**src/rtl/aibcr3_rxword_align_if.sv**
```systemverilog
// Bus bundle between the RX capture/adapter side and the word aligner.
interface aibcr3_rxword_align_if #(
    parameter int unsigned WIDTH = 20
);
    localparam int unsigned OFF_W = $clog2(WIDTH);

    logic             ien;
    logic             idat0;
    logic             idat1;
    logic [WIDTH-1:0] imark;
    logic [WIDTH-1:0] imask;
    logic             iclr_err;
    logic [WIDTH-1:0] odata;
    logic             odata_vld;
    logic             olock;
    logic [1:0]       ostate;
    logic             oslip;
    logic [OFF_W-1:0] ooffset;
    logic [7:0]       oerr_cnt;

    modport master (
        output ien, idat0, idat1, imark, imask, iclr_err,
        input  odata, odata_vld, olock, ostate, oslip, ooffset, oerr_cnt
    );

    modport slave (
        input  ien, idat0, idat1, imark, imask, iclr_err,
        output odata, odata_vld, olock, ostate, oslip, ooffset, oerr_cnt
    );
endinterface

```
**src/rtl/aibcr3_rxword_align.sv**
```systemverilog
// Deserialises the AIB RX DDR bit pair into WIDTH-bit words and locks the
// word boundary onto a masked marker with a HUNT/CHECK/LOCK state machine.
module aibcr3_rxword_align #(
    parameter int unsigned WIDTH    = 20,
    parameter int unsigned LOCK_CNT = 4,
    parameter int unsigned LOSS_CNT = 3
) (
    input logic                   iclkin_dist,
    input logic                   irst,
    aibcr3_rxword_align_if.slave  bus
);
    localparam int unsigned SR_W   = 2 * WIDTH;
    localparam int unsigned OFF_W  = $clog2(WIDTH);
    localparam int unsigned BEATS  = WIDTH / 2;
    localparam int unsigned BEAT_W = (BEATS > 1) ? $clog2(BEATS) : 1;
    localparam int unsigned GOOD_W = $clog2(LOCK_CNT + 1);
    localparam int unsigned BAD_W  = $clog2(LOSS_CNT + 1);

    typedef enum logic [1:0] {
        ST_HUNT  = 2'd0,
        ST_CHECK = 2'd1,
        ST_LOCK  = 2'd2
    } state_t;

    logic [SR_W-1:0]   r_sr;
    logic [BEAT_W-1:0] r_beat;
    state_t            r_state;
    logic [GOOD_W-1:0] r_good;
    logic [BAD_W-1:0]  r_bad;
    logic [OFF_W-1:0]  r_offset;
    logic [7:0]        r_err;
    logic [WIDTH-1:0]  r_odata;
    logic              r_vld;
    logic              r_slip;
    logic              r_lock;

    logic [WIDTH-1:0]  w_window;
    logic              w_match;
    logic              w_strobe;
    logic [OFF_W-1:0]  w_offset_inc;
    logic [GOOD_W-1:0] w_good_inc;
    logic [BAD_W-1:0]  w_bad_inc;
    state_t            w_state_nxt;
    logic [GOOD_W-1:0] w_good_nxt;
    logic [BAD_W-1:0]  w_bad_nxt;
    logic [OFF_W-1:0]  w_offset_nxt;
    logic              w_slip_nxt;
    logic              w_err_inc;

    // Window at the current offset; higher offsets look at older bits.
    assign w_window     = WIDTH'(r_sr >> r_offset);
    assign w_match      = ((w_window ^ bus.imark) & bus.imask) == '0;
    assign w_strobe     = bus.ien && (r_beat == BEAT_W'(BEATS - 1));
    assign w_offset_inc = (r_offset == OFF_W'(WIDTH - 1)) ? '0 : r_offset + OFF_W'(1);
    assign w_good_inc   = r_good + GOOD_W'(1);
    assign w_bad_inc    = r_bad + BAD_W'(1);

    // Pair shifter runs regardless of enable so history is always current.
    always_ff @(posedge iclkin_dist or posedge irst) begin
        if (irst) begin
            r_sr <= '0;
        end else begin
            r_sr <= {r_sr[SR_W-3:0], bus.idat0, bus.idat1};
        end
    end

    always_ff @(posedge iclkin_dist or posedge irst) begin
        if (irst) begin
            r_beat <= '0;
        end else if (!bus.ien || w_strobe) begin
            r_beat <= '0;
        end else begin
            r_beat <= r_beat + BEAT_W'(1);
        end
    end

    always_ff @(posedge iclkin_dist or posedge irst) begin
        if (irst) begin
            r_state  <= ST_HUNT;
            r_good   <= '0;
            r_bad    <= '0;
            r_offset <= '0;
        end else begin
            r_state  <= w_state_nxt;
            r_good   <= w_good_nxt;
            r_bad    <= w_bad_nxt;
            r_offset <= w_offset_nxt;
        end
    end

    always_comb begin
        w_state_nxt  = r_state;
        w_good_nxt   = r_good;
        w_bad_nxt    = r_bad;
        w_offset_nxt = r_offset;
        w_slip_nxt   = 1'b0;
        w_err_inc    = 1'b0;
        if (!bus.ien) begin
            w_state_nxt  = ST_HUNT;
            w_good_nxt   = '0;
            w_bad_nxt    = '0;
            w_offset_nxt = '0;
        end else if (w_strobe) begin
            unique case (r_state)
                ST_HUNT: begin
                    if (w_match) begin
                        w_good_nxt  = GOOD_W'(1);
                        w_bad_nxt   = '0;
                        w_state_nxt = (LOCK_CNT == 1) ? ST_LOCK : ST_CHECK;
                    end else begin
                        w_offset_nxt = w_offset_inc;
                        w_slip_nxt   = 1'b1;
                    end
                end
                ST_CHECK: begin
                    if (w_match) begin
                        w_good_nxt = w_good_inc;
                        if (w_good_inc == GOOD_W'(LOCK_CNT)) begin
                            w_state_nxt = ST_LOCK;
                            w_bad_nxt   = '0;
                        end
                    end else begin
                        w_state_nxt  = ST_HUNT;
                        w_good_nxt   = '0;
                        w_offset_nxt = w_offset_inc;
                        w_slip_nxt   = 1'b1;
                    end
                end
                ST_LOCK: begin
                    if (w_match) begin
                        w_bad_nxt = '0;
                    end else begin
                        w_err_inc = 1'b1;
                        w_bad_nxt = w_bad_inc;
                        // Losing lock keeps the offset; the hunt restarts from it.
                        if (w_bad_inc == BAD_W'(LOSS_CNT)) begin
                            w_state_nxt = ST_HUNT;
                            w_good_nxt  = '0;
                            w_bad_nxt   = '0;
                        end
                    end
                end
                default: begin
                    w_state_nxt = ST_HUNT;
                    w_good_nxt  = '0;
                    w_bad_nxt   = '0;
                end
            endcase
        end
    end

    always_ff @(posedge iclkin_dist or posedge irst) begin
        if (irst) begin
            r_odata <= '0;
            r_vld   <= 1'b0;
            r_slip  <= 1'b0;
            r_lock  <= 1'b0;
        end else begin
            r_vld  <= w_strobe;
            r_slip <= w_slip_nxt;
            r_lock <= (w_state_nxt == ST_LOCK);
            if (w_strobe) begin
                r_odata <= w_window;
            end
        end
    end

    // Clear has priority over a coincident increment.
    always_ff @(posedge iclkin_dist or posedge irst) begin
        if (irst) begin
            r_err <= '0;
        end else if (bus.iclr_err) begin
            r_err <= '0;
        end else if (w_err_inc && (r_err != 8'hFF)) begin
            r_err <= r_err + 8'd1;
        end
    end

    assign bus.odata     = r_odata;
    assign bus.odata_vld = r_vld;
    assign bus.olock     = r_lock;
    assign bus.ostate    = r_state;
    assign bus.oslip     = r_slip;
    assign bus.ooffset   = r_offset;
    assign bus.oerr_cnt  = r_err;

endmodule

```
**src/flat_wrapper.sv**
```systemverilog
// flat-port wrapper written by rule: the top's interface ports become plain ports
module aibcr3_rxword_align_flat 
#(
    parameter int unsigned WIDTH    = 20,
    parameter int unsigned LOCK_CNT = 4,
    parameter int unsigned LOSS_CNT = 3
)
  (iclkin_dist, irst, bus_ien, bus_idat0, bus_idat1, bus_imark, bus_imask, bus_iclr_err, bus_odata, bus_odata_vld, bus_olock, bus_ostate, bus_oslip, bus_ooffset, bus_oerr_cnt);
  aibcr3_rxword_align_if #(.WIDTH(WIDTH)) bus_i ();
  input logic iclkin_dist;
  input logic irst;
  input wire logic [$bits(bus_i.ien)-1:0] bus_ien;
  input wire logic [$bits(bus_i.idat0)-1:0] bus_idat0;
  input wire logic [$bits(bus_i.idat1)-1:0] bus_idat1;
  input wire logic [$bits(bus_i.imark)-1:0] bus_imark;
  input wire logic [$bits(bus_i.imask)-1:0] bus_imask;
  input wire logic [$bits(bus_i.iclr_err)-1:0] bus_iclr_err;
  output wire logic [$bits(bus_i.odata)-1:0] bus_odata;
  output wire logic [$bits(bus_i.odata_vld)-1:0] bus_odata_vld;
  output wire logic [$bits(bus_i.olock)-1:0] bus_olock;
  output wire logic [$bits(bus_i.ostate)-1:0] bus_ostate;
  output wire logic [$bits(bus_i.oslip)-1:0] bus_oslip;
  output wire logic [$bits(bus_i.ooffset)-1:0] bus_ooffset;
  output wire logic [$bits(bus_i.oerr_cnt)-1:0] bus_oerr_cnt;
  assign bus_i.ien = bus_ien;
  assign bus_i.idat0 = bus_idat0;
  assign bus_i.idat1 = bus_idat1;
  assign bus_i.imark = bus_imark;
  assign bus_i.imask = bus_imask;
  assign bus_i.iclr_err = bus_iclr_err;
  assign bus_odata = bus_i.odata;
  assign bus_odata_vld = bus_i.odata_vld;
  assign bus_olock = bus_i.olock;
  assign bus_ostate = bus_i.ostate;
  assign bus_oslip = bus_i.oslip;
  assign bus_ooffset = bus_i.ooffset;
  assign bus_oerr_cnt = bus_i.oerr_cnt;
  aibcr3_rxword_align #(.WIDTH(WIDTH), .LOCK_CNT(LOCK_CNT), .LOSS_CNT(LOSS_CNT)) u_core (.iclkin_dist(iclkin_dist), .irst(irst), .bus(bus_i));
endmodule
```
**config.mk**
```make
export PLATFORM = asap7
export DESIGN_NAME = aibcr3_rxword_align_flat
export DESIGN_NICKNAME = d
export VERILOG_FILES = /design/src/rtl/aibcr3_rxword_align_if.sv /design/src/rtl/aibcr3_rxword_align.sv /design/src/flat_wrapper.sv
export SDC_FILE = /design/constraint.sdc
export NUM_CORES = 1
export LEC_CHECK = 0
export BUFFER_PORTS_ARGS = -buffer_cell BUFx4_ASAP7_75t_R
export CORE_MARGIN = 1
export CORE_UTILIZATION = 35
export CORNER = TC
export CTS_CLUSTER_DIAMETER = 10
export DETAILED_ROUTE_END_ITERATION = 8
export GPL_TIMING_DRIVEN = 0
export PLACE_DENSITY = 0.57
export SYNTH_ARGS = -nofsm -noshare
export SYNTH_HDL_FRONTEND = slang
export SYNTH_SLANG_ARGS = --single-unit
```
**constraint.sdc**
```tcl
# times in ps, capacitances in fF
create_clock -name iclkin_dist -period 815 [get_ports iclkin_dist]
set_input_delay 0 -clock iclkin_dist [delete_from_list [all_inputs] [get_ports iclkin_dist]]
set_output_delay 0 -clock iclkin_dist [all_outputs]
set_load 2 [all_outputs]
```
==> results of run 1 <==
==> synth_stat cells, types with 5 or more instances <==
cell	number
BUFx2	32
OR3x1	34
OR2x2	14
INVx1	101
AO21x1	53
AO32x1	10
XNOR2x2	6
BUFx6f	6
DFFASRHQNx1	87
OA21x2	70
AOI22x1	11
NOR2x1	11
AND4x1	13
AND2x2	37
OA211x2	63
AO221x1	7
AOI21x1	6
OAI21x1	17
AOI211x1	8
OR5x1	5
BUFx3	7
XOR2x2	11
AO22x1	32
OR4x1	12
NAND2x1	66
AND3x1	23
==> state kept, by name, indices dropped and copies added (netlist names) <==
signal	cells
u_core.bus.ostate	2
u_core.r_beat	4
u_core.bus.olock	1
u_core.bus.oslip	1
u_core.r_good	3
u_core.bus.oerr_cnt	8
u_core.r_bad	2
u_core.bus.odata	20
u_core.bus.ooffset	5
u_core.bus.odata_vld	1
u_core.r_sr	40
==> logic make-up (layout without fill, tap and decap cells) <==
kind of cell    after synthesis  count (layout)  synth area share
flops                        87              87             0.328
xor+xnor                     18              18            0.0289
simple gates                227             227             0.211
buf+inv                     153             274            0.0934
other cells                   1              87          0.000436
compound gates              292             292             0.337
==> report_power, final <==
group          internal (uW)  switching [uW]  total [uW]
Clock                   34.7            46.4        81.1
Sequential              89.1            3.17        92.3
Combinational           28.5            28.8        57.4
Total                    152            78.4         231
==> metal layers <==
| metal | up-vias | GRT usage | wire (microns) |
|---|---|---|---|
| M6 | 0 | 0 | 0 |
| M7 | - | 0 | 0 |
| M4 | 63 | 0.0225 | 317 |
| M1 | 3105 | - | - |
| M5 | 0 | 0.0203 | 66 |
| M2 | 4896 | 0.247 | 1200 |
| M3 | 668 | 0.201 | 1460 |
==> per-stage QoR <==
step	cells	worst slack (ps)	util	hold WS [ps]	area, sq um
2_1_floorplan	864	303	-	-10.4	104
3_3_place_gp	1070	252	0.411	12.6	116
3_5_place_dp	1072	254	0.413	12.8	117
4_1_cts	1109	236	0.425	1.47	120
5_1_grt	1109	219	0.425	1.20	120
6_report	1109	236	0.425	6.35	120
==> final timing paths <==
kind                                                    from                                  to  slack (ps)
max in group asynchronous                               irst           u_core.r_sr[21]$_DFF_PP0_         751
setup reg to reg           u_core.bus.ooffset[0]$_DFFE_PP0P_        u_core.r_good[2]$_DFFE_PP0P_         236
hold reg to reg                     u_core.r_sr[2]$_DFF_PP0_            u_core.r_sr[4]$_DFF_PP0_          51
hold / removal                                     bus_idat0            u_core.r_sr[1]$_DFF_PP0_           6
setup / recovery           u_core.bus.ooffset[0]$_DFFE_PP0P_        u_core.r_good[2]$_DFFE_PP0P_         236
min in group asynchronous                               irst  u_core.bus.oerr_cnt[4]$_DFFE_PP0P_          13
==> cell type report <==
type	instances	share of cell area
sequential	87	0.274
clock inverter	3	0.00243
multi-input combinational	537	0.482
clock buffer	13	0.0122
inverter	103	0.0380
tap	124	0.0301
timing repair buffer	105	0.0886
tie	87	0.0316
buffer	50	0.0403
==> critical path, cell delays in order, from the launching register on <==
cell         delay, ps
DFFASRHQNx1         87
BUFx12f             34
BUFx6f              23
BUFx2               35
OA211x2             41
AO21x1              29
AOI22x1             16
AND4x1              42
XNOR2x2             40
AOI22x1             16
AND5x2              42
NAND2x2             15
BUFx6f              26
OR3x1               36
OA221x2             37
OAI22x1             12
BUFx2               21
==> impl_metrics.csv, run 1 <==
group,metric,value,unit
power,ir_worst_vdd,0.000784,V
logic_synthesis,synth_cell_types,43,
power,p_leak,0.102,uW
drt,dr.pass1.iters,4,
sta,clock_skew,5.94,ps
cells_and_area,nets,1026,
clocking,cts_htree_levels,3,
worst_setup_path,worstPathArrival,630,ps
power,finalPower,231,uW
worst_setup_path,worst_setup_path_end_kind,"register",
grt,grt_max_degree,41,
logic_synthesis,yosys-top-cells-area,"DFFASRHQNx1 33%, OA211x2 7.3%, OA21x2 7.1%",
clocking,cts.path.max_buffers,2,
sta,fin_tns_setup,0,ps
clocking,cts_buffers,9,
clocking,worstSkewPairLatency,69,ps
place,numPortBuffers,82,
cells_and_area,layout_commonest_cell,"INVx1",
clocking,path_clk_slew,28,ps
drt,drt_iter0_markers,218,
floorplanning,die_area,359,sq um
logic_synthesis,syn_area,100,sq um
clocking,cts_setup_buffers,0,
worst_setup_path,path_max_fanout,10,
sta,setup_viol_count_final,0,
drt,via_count,8732,
floorplanning,pin_count,84,
drt,drc,0,
floorplanning,start_util,0.355,
logic_synthesis,yosysSeqAreaShare,0.328,
logic_synthesis,synth_warnings,1,
cells_and_area,antenna_cells,0,
worst_setup_path,start_kind,"register",
sta,max_freq,1.73,GHz
cells_and_area,fillers,1482,
outcome,status,"completed",
drt,post_drt_wl_per_cell,2.74,microns
logic_synthesis,ys.flop_type,"DFFASRHQNx1",
logic_synthesis,syn_avg_cell_area,0.129,sq um
floorplanning,fp-row-count,62,
hold_path,hold_class,"in -> reg",
sta,finalCritPeriodShare,0.711,
floorplanning,core_area,283,sq um
sta,worst_pin_slew,94.1,ps
logic_synthesis,synthDominantCellAreaShare,0.328,
cells_and_area,layout_common_cells,"100 x INVx1, 91 x BUFx4, 87 x DFFASRHQNx1, 87 x TIEHIx1, 70 x OA21x2",
drt,vias_per_cell,7.87,
sta,period_needed,579,ps
job,maxCapViolations,0,
floorplanning,fp.dieW,18.9,microns
drt,ant_nets,0,
grt,grt_pass1_wl,4430,microns
clocking,cts_resized,0,
grt,gr-total-overflow,0,
cells_and_area,multi_input_area,58.0,sq um
place,place_congestion,0.623,
clocking,cts_root_buffer,"BUFx4",
clocking,holdBufCountCts,21,
sta,relSlewSlack,0.706,
grt,grt_pass1_vias,7399,
power,powerDensity,1920,nW/um^2
floorplanning,die_h,18.9,microns
worst_setup_path,required,866,ps
logic_synthesis,synth_area_leader_cell,"DFFASRHQNx1",
worst_setup_path,worstRegToRegCells,16,
cells_and_area,drive_gt1_frac,0.396,
logic_synthesis,ys_ff_latch,87,
hold_path,holdPathStages,5,
grt,track_usage,0.101,
cells_and_area,register_area,33.0,sq um
sta,drv_slew,0,
cells_and_area,syn_to_final_growth,19.7,%
sta,rsz0062_at_grt,"false",
clocking,tritoncts,"built",
drt,drt-total-wl,3040,microns
logic_synthesis,async_reset_ff_frac,1.00,
sta,hold_violations,0,
worst_setup_path,worstSetupPathType,"reg -> reg",
logic_synthesis,syn_inst,778,
clocking,cts.sinks,87,
place,dp_hpwl,2430,microns
(Power assumes the default switching activity.)
==> inputs of run 2 (changes only) <==
--- a/config.mk
+++ b/config.mk
@@ -12,7 +12,7 @@
 export CTS_CLUSTER_DIAMETER = 10
 export DETAILED_ROUTE_END_ITERATION = 8
 export GPL_TIMING_DRIVEN = 0
-export PLACE_DENSITY = 0.57
+export PLACE_DENSITY = 0.59
 export SYNTH_ARGS = -nofsm -noshare
 export SYNTH_HDL_FRONTEND = slang
 export SYNTH_SLANG_ARGS = --single-unit
==> constraint.sdc (replaced) <==
# times in ps, capacitances in fF
create_clock -name iclkin_dist -period 530 [get_ports iclkin_dist]
set_input_delay 0 -clock iclkin_dist [delete_from_list [all_inputs] [get_ports iclkin_dist]]
set_output_delay 0 -clock iclkin_dist [all_outputs]
set_load 2 [all_outputs]
==> run 2 against run 1 <==
Net effect: the flow now finishes with violations (setup timing); clock skew shrank 0.56 ps; sequential share of layout area decreased by 0.44 points; design area grew 1.6%; worst setup slack lost 240 ps; critical endpoint is now u_core.r_good[1]$_DFFE_PP0P_; highest routed layer is now M7.
==> impl_metrics.csv, run 2 (synthesized netlist as in run 1, its figures left out) <==
group,metric,value,unit
place,place_congestion,0.640,
clocking,cts_root_buffer,"BUFx4",
sta,max_freq,1.87,GHz
hold_path,hold_class,"in -> reg",
grt,gr-total-overflow,0,
clocking,worstSkewPairLatency,68,ps
worst_setup_path,worstSetupPathType,"reg -> reg",
power,ir_worst_vdd,0.00136,V
drt,post_drt_wl_per_cell,2.69,microns
clocking,path_clk_slew,26,ps
worst_setup_path,path_cells,"BUFx6f, BUFx3, NAND2x1, OA211x2, OR3x1, AO32x1, NOR3x1, OR3x1, AND4x1, AND4x2, NAND2x2, BUFx6f, OR3x1, OA221x2, OAI22x1",
place,placed_cells_incl_taps,1072,
floorplanning,fp-row-count,62,
cells_and_area,layout_common_cells,"100 x INVx1, 91 x BUFx4, 87 x DFFASRHQNx1, 87 x TIEHIx1, 70 x OA21x2",
worst_setup_path,cpMaxStageDelayCell,"DFFASRHQNx1",
cells_and_area,largest_reg_flops,40,
sta,worst_pin_slew,78.9,ps
cells_and_area,final_core_util,0.432,
sta,clock_skew,5.39,ps
sta,setup_viol_count_final,3,
job,maxCapViolations,0,
drt,dr.pass1.iters,4,
sta,hold_violations,0,
cells_and_area,final_cells,1122,
drt,ant_nets,0,
sta,relSlewSlack,0.753,
clocking,cts.path.max_buffers,2,
floorplanning,start_util,0.355,
floorplanning,die_area,359,sq um
cells_and_area,fillers,1472,
worst_setup_path,cpMostUsedCell,"OR3x1",
power,p_leak,0.107,uW
sta,fin_tns_setup,-10.8,ps
floorplanning,die_h,18.9,microns
outcome,violations,"setup timing",
place,placed_cell_area,117,sq um
sta,rsz0062_at_grt,"true",
cells_and_area,top_register,"u_core.r_sr",
drt,vias_per_cell,7.81,
worst_setup_path,start_kind,"register",
worst_setup_path,cpPeakStageDelay,62,ps
floorplanning,fp.dieW,18.9,microns
drt,drt_iter0_markers,270,
place,dp_hpwl,2400,microns
cells_and_area,layout_commonest_cell,"INVx1",
hold_path,hp-start,"bus_idat1",
worst_setup_path,rrSetupSlack,-6,ps
grt,grt_pass1_wl,4430,microns
cells_and_area,drive_gt1_frac,0.408,
drt,drt-total-wl,3020,microns
floorplanning,pin_count,84,
sta,period_needed,536,ps
power,powerDensity,2910,nW/um^2
cells_and_area,syn_to_final_growth,21.7,%
clocking,cts.sinks,87,
cells_and_area,stdcell_area,122,sq um
worst_setup_path,reg2reg_from,"u_core.bus.ooffset[0]$_DFFE_PP0P_",
place,dp_slack,-28.7,ps
place,numPortBuffers,82,
clocking,cts_buffers,9,
worst_setup_path,startpoint,"u_core.bus.ooffset[0]$_DFFE_PP0P_",
worst_setup_path,worst_setup_path_end_kind,"register",
cells_and_area,nets,1039,
drt,via_count,8759,
cells_and_area,antenna_cells,0,
sta,final.setup.worst_slack,-5.54,ps
drt,dr_wl_m4,331,microns
sta,finalCritPeriodShare,1.01,
drt,wl_m3,1430,microns
cells_and_area,multi_input_area,58.1,sq um
clocking,tritoncts,"built",
drt,drt-m2-wl,1170,microns
grt,track_usage,0.100,
grt,grt_max_degree,44,
floorplanning,core_area,283,sq um
grt,grt_pass1_vias,7395,
worst_setup_path,path_buf_inv,3,
drt,drc,0,
worst_setup_path,required,577,ps
worst_setup_path,worstPathArrival,583,ps
cells_and_area,register_area,33.0,sq um
outcome,status,"complete, but fails checks",
worst_setup_path,path_max_fanout,10,
clocking,cts_htree_levels,3,
sta,drv_slew,0,
worst_setup_path,crit_family,"simple AND/OR/NAND/NOR gates",
## run 2: changes by cell type in the layout (fill, tap and decap cells not counted), moves of 2 or more
cell and delta:
BUFx6f +4, AND4x1 -2, BUFx3 +13, INVx3 +2
BUFx4f +6, AND4x2 +2, BUFx2 -10
## run 2: what timing repair did
| action | in CTS | in global routing |
|---|---|---|
| setup buffers | 9 | 4 |
| hold endpoints to repair | 63 | 2 |
| hold buffers | 20 | 1 |
| setup endpoints to repair | 11 | 9 |
| pin swaps | 4 | 5 |
| gates cloned | 1 | 0 |
| resized for setup | 17 | 8 |
## run 2: final timing paths
kind / cells past startpoint / end
worst min-delay path: 5 / u_core.r_sr[0]$_DFF_PP0_
min in group asynchronous: 7 / u_core.bus.oerr_cnt[5]$_DFFE_PP0P_
worst min register to register: 1 / u_core.r_sr[4]$_DFF_PP0_
worst max-delay path: 15 / u_core.r_good[1]$_DFFE_PP0P_
max in group asynchronous: 9 / u_core.r_sr[8]$_DFF_PP0_
worst max register to register: 15 / u_core.r_good[1]$_DFFE_PP0P_
## run 2: worst min-delay path: cells and delay by family
kind	cells	cell delay, ps
buffers and inverters	5	90
## run 2: through the flow
| stage | hold slack (ps) | total power (uW) |
|---|---|---|
| after global routing | 0.580 | 369 |
| after detailed placement | 10.7 | 231 |
| after floorplan | -10.4 | 207 |
| final | 6.09 | 355 |
| after global placement | 12.5 | 229 |
| after CTS | 0.811 | 358 |
## run 2: where the power goes
part | switching [uW] | internal [uW]
logic | 44.3 | 45.2
clock network | 70.2 | 53.4
registers | 4.83 | 137
## run 2: layout make-up
type | instances | share of cell area
multi-input combinational | 537 | 0.476
sequential | 87 | 0.270
timing repair buffer | 119 | 0.0990
buffer | 49 | 0.0426
inverter | 103 | 0.0375
tie | 87 | 0.0311
tap | 124 | 0.0296
clock buffer | 13 | 0.0121
clock inverter | 3 | 0.00239
## run 2: routing by layer
metal / part of all wire / up-vias / global-route usage
M7: 0.0017 / - / 0.000781
M6: 0.0017 / 4 / 0.00139
M5: 0.027 / 9 / 0.0256
M4: 0.11 / 93 / 0.0269
M3: 0.47 / 669 / 0.196
M2: 0.39 / 4854 / 0.241
M1: - / 3130 / -
==> inputs of run 3 (changes only) <==
--- a/config.mk
+++ b/config.mk
@@ -6,13 +6,15 @@
 export NUM_CORES = 1
 export LEC_CHECK = 0
 export BUFFER_PORTS_ARGS = -buffer_cell BUFx4_ASAP7_75t_R
+export CELL_PAD_IN_SITES_DETAIL_PLACEMENT = 1
+export CELL_PAD_IN_SITES_GLOBAL_PLACEMENT = 1
 export CORE_MARGIN = 1
 export CORE_UTILIZATION = 35
 export CORNER = TC
 export CTS_CLUSTER_DIAMETER = 10
 export DETAILED_ROUTE_END_ITERATION = 8
 export GPL_TIMING_DRIVEN = 0
-export PLACE_DENSITY = 0.59
+export PLACE_DENSITY = 0.7
 export SYNTH_ARGS = -nofsm -noshare
 export SYNTH_HDL_FRONTEND = slang
 export SYNTH_SLANG_ARGS = --single-unit
==> run 3 against run 2 <==
Net effect: the flow still finishes with violations (setup timing); clock power about the same; non-clock buffer count grew 1; power is 0.70% higher; register-to-register slack better by 4 ps; global-route usage up 0.36 points; cell count did not move; clock skew fell by 0.37 ps; critical path depth shrank 1; sequential share of layout area shrank 0.17 points; maximum frequency is 0.68% higher; count of clock-buffer cells in the layout fell by 1; via count about the same; largest cell class unchanged; largest power group unchanged; highest routed layer is now M5.
==> impl_metrics.csv, run 3 (synthesized netlist as in run 1, its figures left out) <==
group,metric,value,unit
job,maxCapViolations,0,
clocking,path_clk_slew,27,ps
cells_and_area,top_register,"u_core.r_sr",
sta,relSlewSlack,0.726,
power,powerDensity,2910,nW/um^2
clocking,cts_buffers,9,
clocking,cts_root_buffer,"BUFx4",
power,ir_worst_vdd,0.00114,V
floorplanning,die_h,18.9,microns
cells_and_area,drive_gt1_frac,0.412,
sta,max_freq,1.88,GHz
worst_setup_path,worstSetupPathType,"reg -> reg",
grt,grt_use_m4,0.0293,
sta,rsz0062_at_grt,"true",
cells_and_area,layout_commonest_cell,"INVx1",
sta,setup_viol_count_final,2,
worst_setup_path,cpPeakStageDelay,78,ps
sta,final.setup.worst_slack,-1.94,ps
grt,grt_max_degree,44,
worst_setup_path,worst_setup_path_end_kind,"register",
outcome,status,"complete, but fails checks",
drt,drc,0,
grt,m2_usage,0.251,
drt,via_count,8764,
clocking,cts.sinks,87,
outcome,violations,"setup timing",
power,p_leak,0.110,uW
worst_setup_path,required,577,ps
floorplanning,fp-row-count,62,
sta,period_needed,532,ps
sta,fin_tns_setup,-2.98,ps
worst_setup_path,path_cells,"BUFx3, BUFx3, OA211x2, OR3x1, OA211x2, OR4x1, XOR2x2, AOI22x1, AND5x2, NAND2x2, BUFx6f, OR3x1, OA221x2, OAI22x1",
floorplanning,fp.dieW,18.9,microns
place,numPortBuffers,82,
worst_setup_path,worstPathArrival,579,ps
sta,hold_violations,0,
clocking,cts.path.max_buffers,2,
worst_setup_path,crit_family,"simple AND/OR/NAND/NOR gates",
place,dp_hpwl,2510,microns
floorplanning,die_area,359,sq um
grt,top_usage_layer,"M2",
grt,track_usage,0.104,
floorplanning,pin_count,84,
grt,grt_pass1_wl,4590,microns
worst_setup_path,start_kind,"register",
sta,whs,5.11,ps
worst_setup_path,path_buf_inv,3,
worst_setup_path,cpMaxStageDelayCell,"DFFASRHQNx1",
sta,worst_pin_slew,87.7,ps
clocking,tritoncts,"built",
cells_and_area,layout_common_cells,"100 x INVx1, 91 x BUFx4, 87 x DFFASRHQNx1, 87 x TIEHIx1, 70 x OA21x2",
sta,finalCritPeriodShare,1.00,
floorplanning,core_area,283,sq um
sta,clock_skew,5.02,ps
place,placed_cells_incl_taps,1072,
drt,ant_nets,0,
cells_and_area,nets,1040,
grt,gr-total-overflow,0,
cells_and_area,final_cells,1122,
hold_path,hold_class,"in -> async",
worst_setup_path,path_max_fanout,10,
drt,drt-total-wl,3140,microns
drt,drt_iter0_markers,254,
cells_and_area,largest_reg_flops,40,
grt,grt_pass1_vias,7560,
clocking,worstSkewPairLatency,68,ps
floorplanning,start_util,0.355,
place,place_congestion,0.630,
sta,drv_slew,0,
grt,use_m3,0.206,
drt,vias_per_cell,7.81,
clocking,cts_htree_levels,3,
cells_and_area,syn_to_final_growth,22.4,%
drt,dr.pass1.iters,4,
drt,post_drt_wl_per_cell,2.80,microns
cells_and_area,antenna_cells,0,
## run 3: cell count changes in the layout (fill, tap and decap cells not counted), moves of 2 or more
cell     change
AO21x1       -2
BUFx3        -2
AO21x2       +2
BUFx2        -2
BUFx4f       -2
BUFx12f      +3
BUFx6f       +2
## run 3: tightest hold or removal path, stage by stage
cell	delay [ps]
BUFx2	15
BUFx2	17
BUFx4	24
BUFx2	20
INVx3	6
BUFx2	24
## run 3: repair_timing
action | CTS | global route
setup buffers | 5 | 7
gates cloned | 0 | 3
hold buffers | 20 | 0
setup endpoints to repair | 12 | 9
resized for setup | 17 | 24
hold endpoints to repair | 103 | 0
pin swaps | 5 | 19
## run 3: report_power, final
group,switching [uW],leakage (uW),internal (uW)
combinational,44.4,0.0933,45.1
sequential,4.98,0.0140,137
clock,70.0,0.00229,56.0
total,119,0.110,238
## run 3: worst paths after layout
path / from / end / slack [ps] / depth (start not counted)
max reg2reg: u_core.bus.ooffset[1]$_DFFE_PP0P_ / u_core.r_good[1]$_DFFE_PP0P_ / -2 / 14
max in group asynchronous: irst / u_core.r_sr[10]$_DFF_PP0_ / 448 / 7
min in group iclkin_dist: bus_idat1 / u_core.r_sr[0]$_DFF_PP0_ / 6 / 5
min reg2reg: u_core.r_sr[2]$_DFF_PP0_ / u_core.r_sr[4]$_DFF_PP0_ / 52 / 1
min: irst / u_core.r_beat[3]$_DFF_PP0_ / 5 / 6
max: u_core.bus.ooffset[1]$_DFFE_PP0P_ / u_core.r_good[1]$_DFFE_PP0P_ / -2 / 14
## run 3: area by class of cell
type	count	area [sq um]
fillers	1822	160
multi-input cells	537	58.2
flip-flops and latches	87	33.0
repair buffers	119	12.1
plain buffers	50	5.83
inverters	103	4.61
tie cells	87	3.81
well taps	124	3.62
clock buffers	12	1.50
clock inverters	3	0.292
## run 3: routing by layer
layer	vias to the layer above	wire, microns
M3	585	1510
M4	56	323
M6	0	0
M5	0	55
M1	3132	-
M7	-	0
M2	4991	1250
## run 3: per-stage QoR
step           worst slack (ps)  area, sq um  total power [uW]  utilization
2_1_floorplan              18.2          104               207            -
3_3_place_gp              -31.9          116               229        0.411
3_5_place_dp              -33.6          117               232        0.414
4_1_cts                   0.379          121               359        0.428
5_1_grt                   -10.3          123               370        0.435
6_report                  -1.94          123               358        0.435
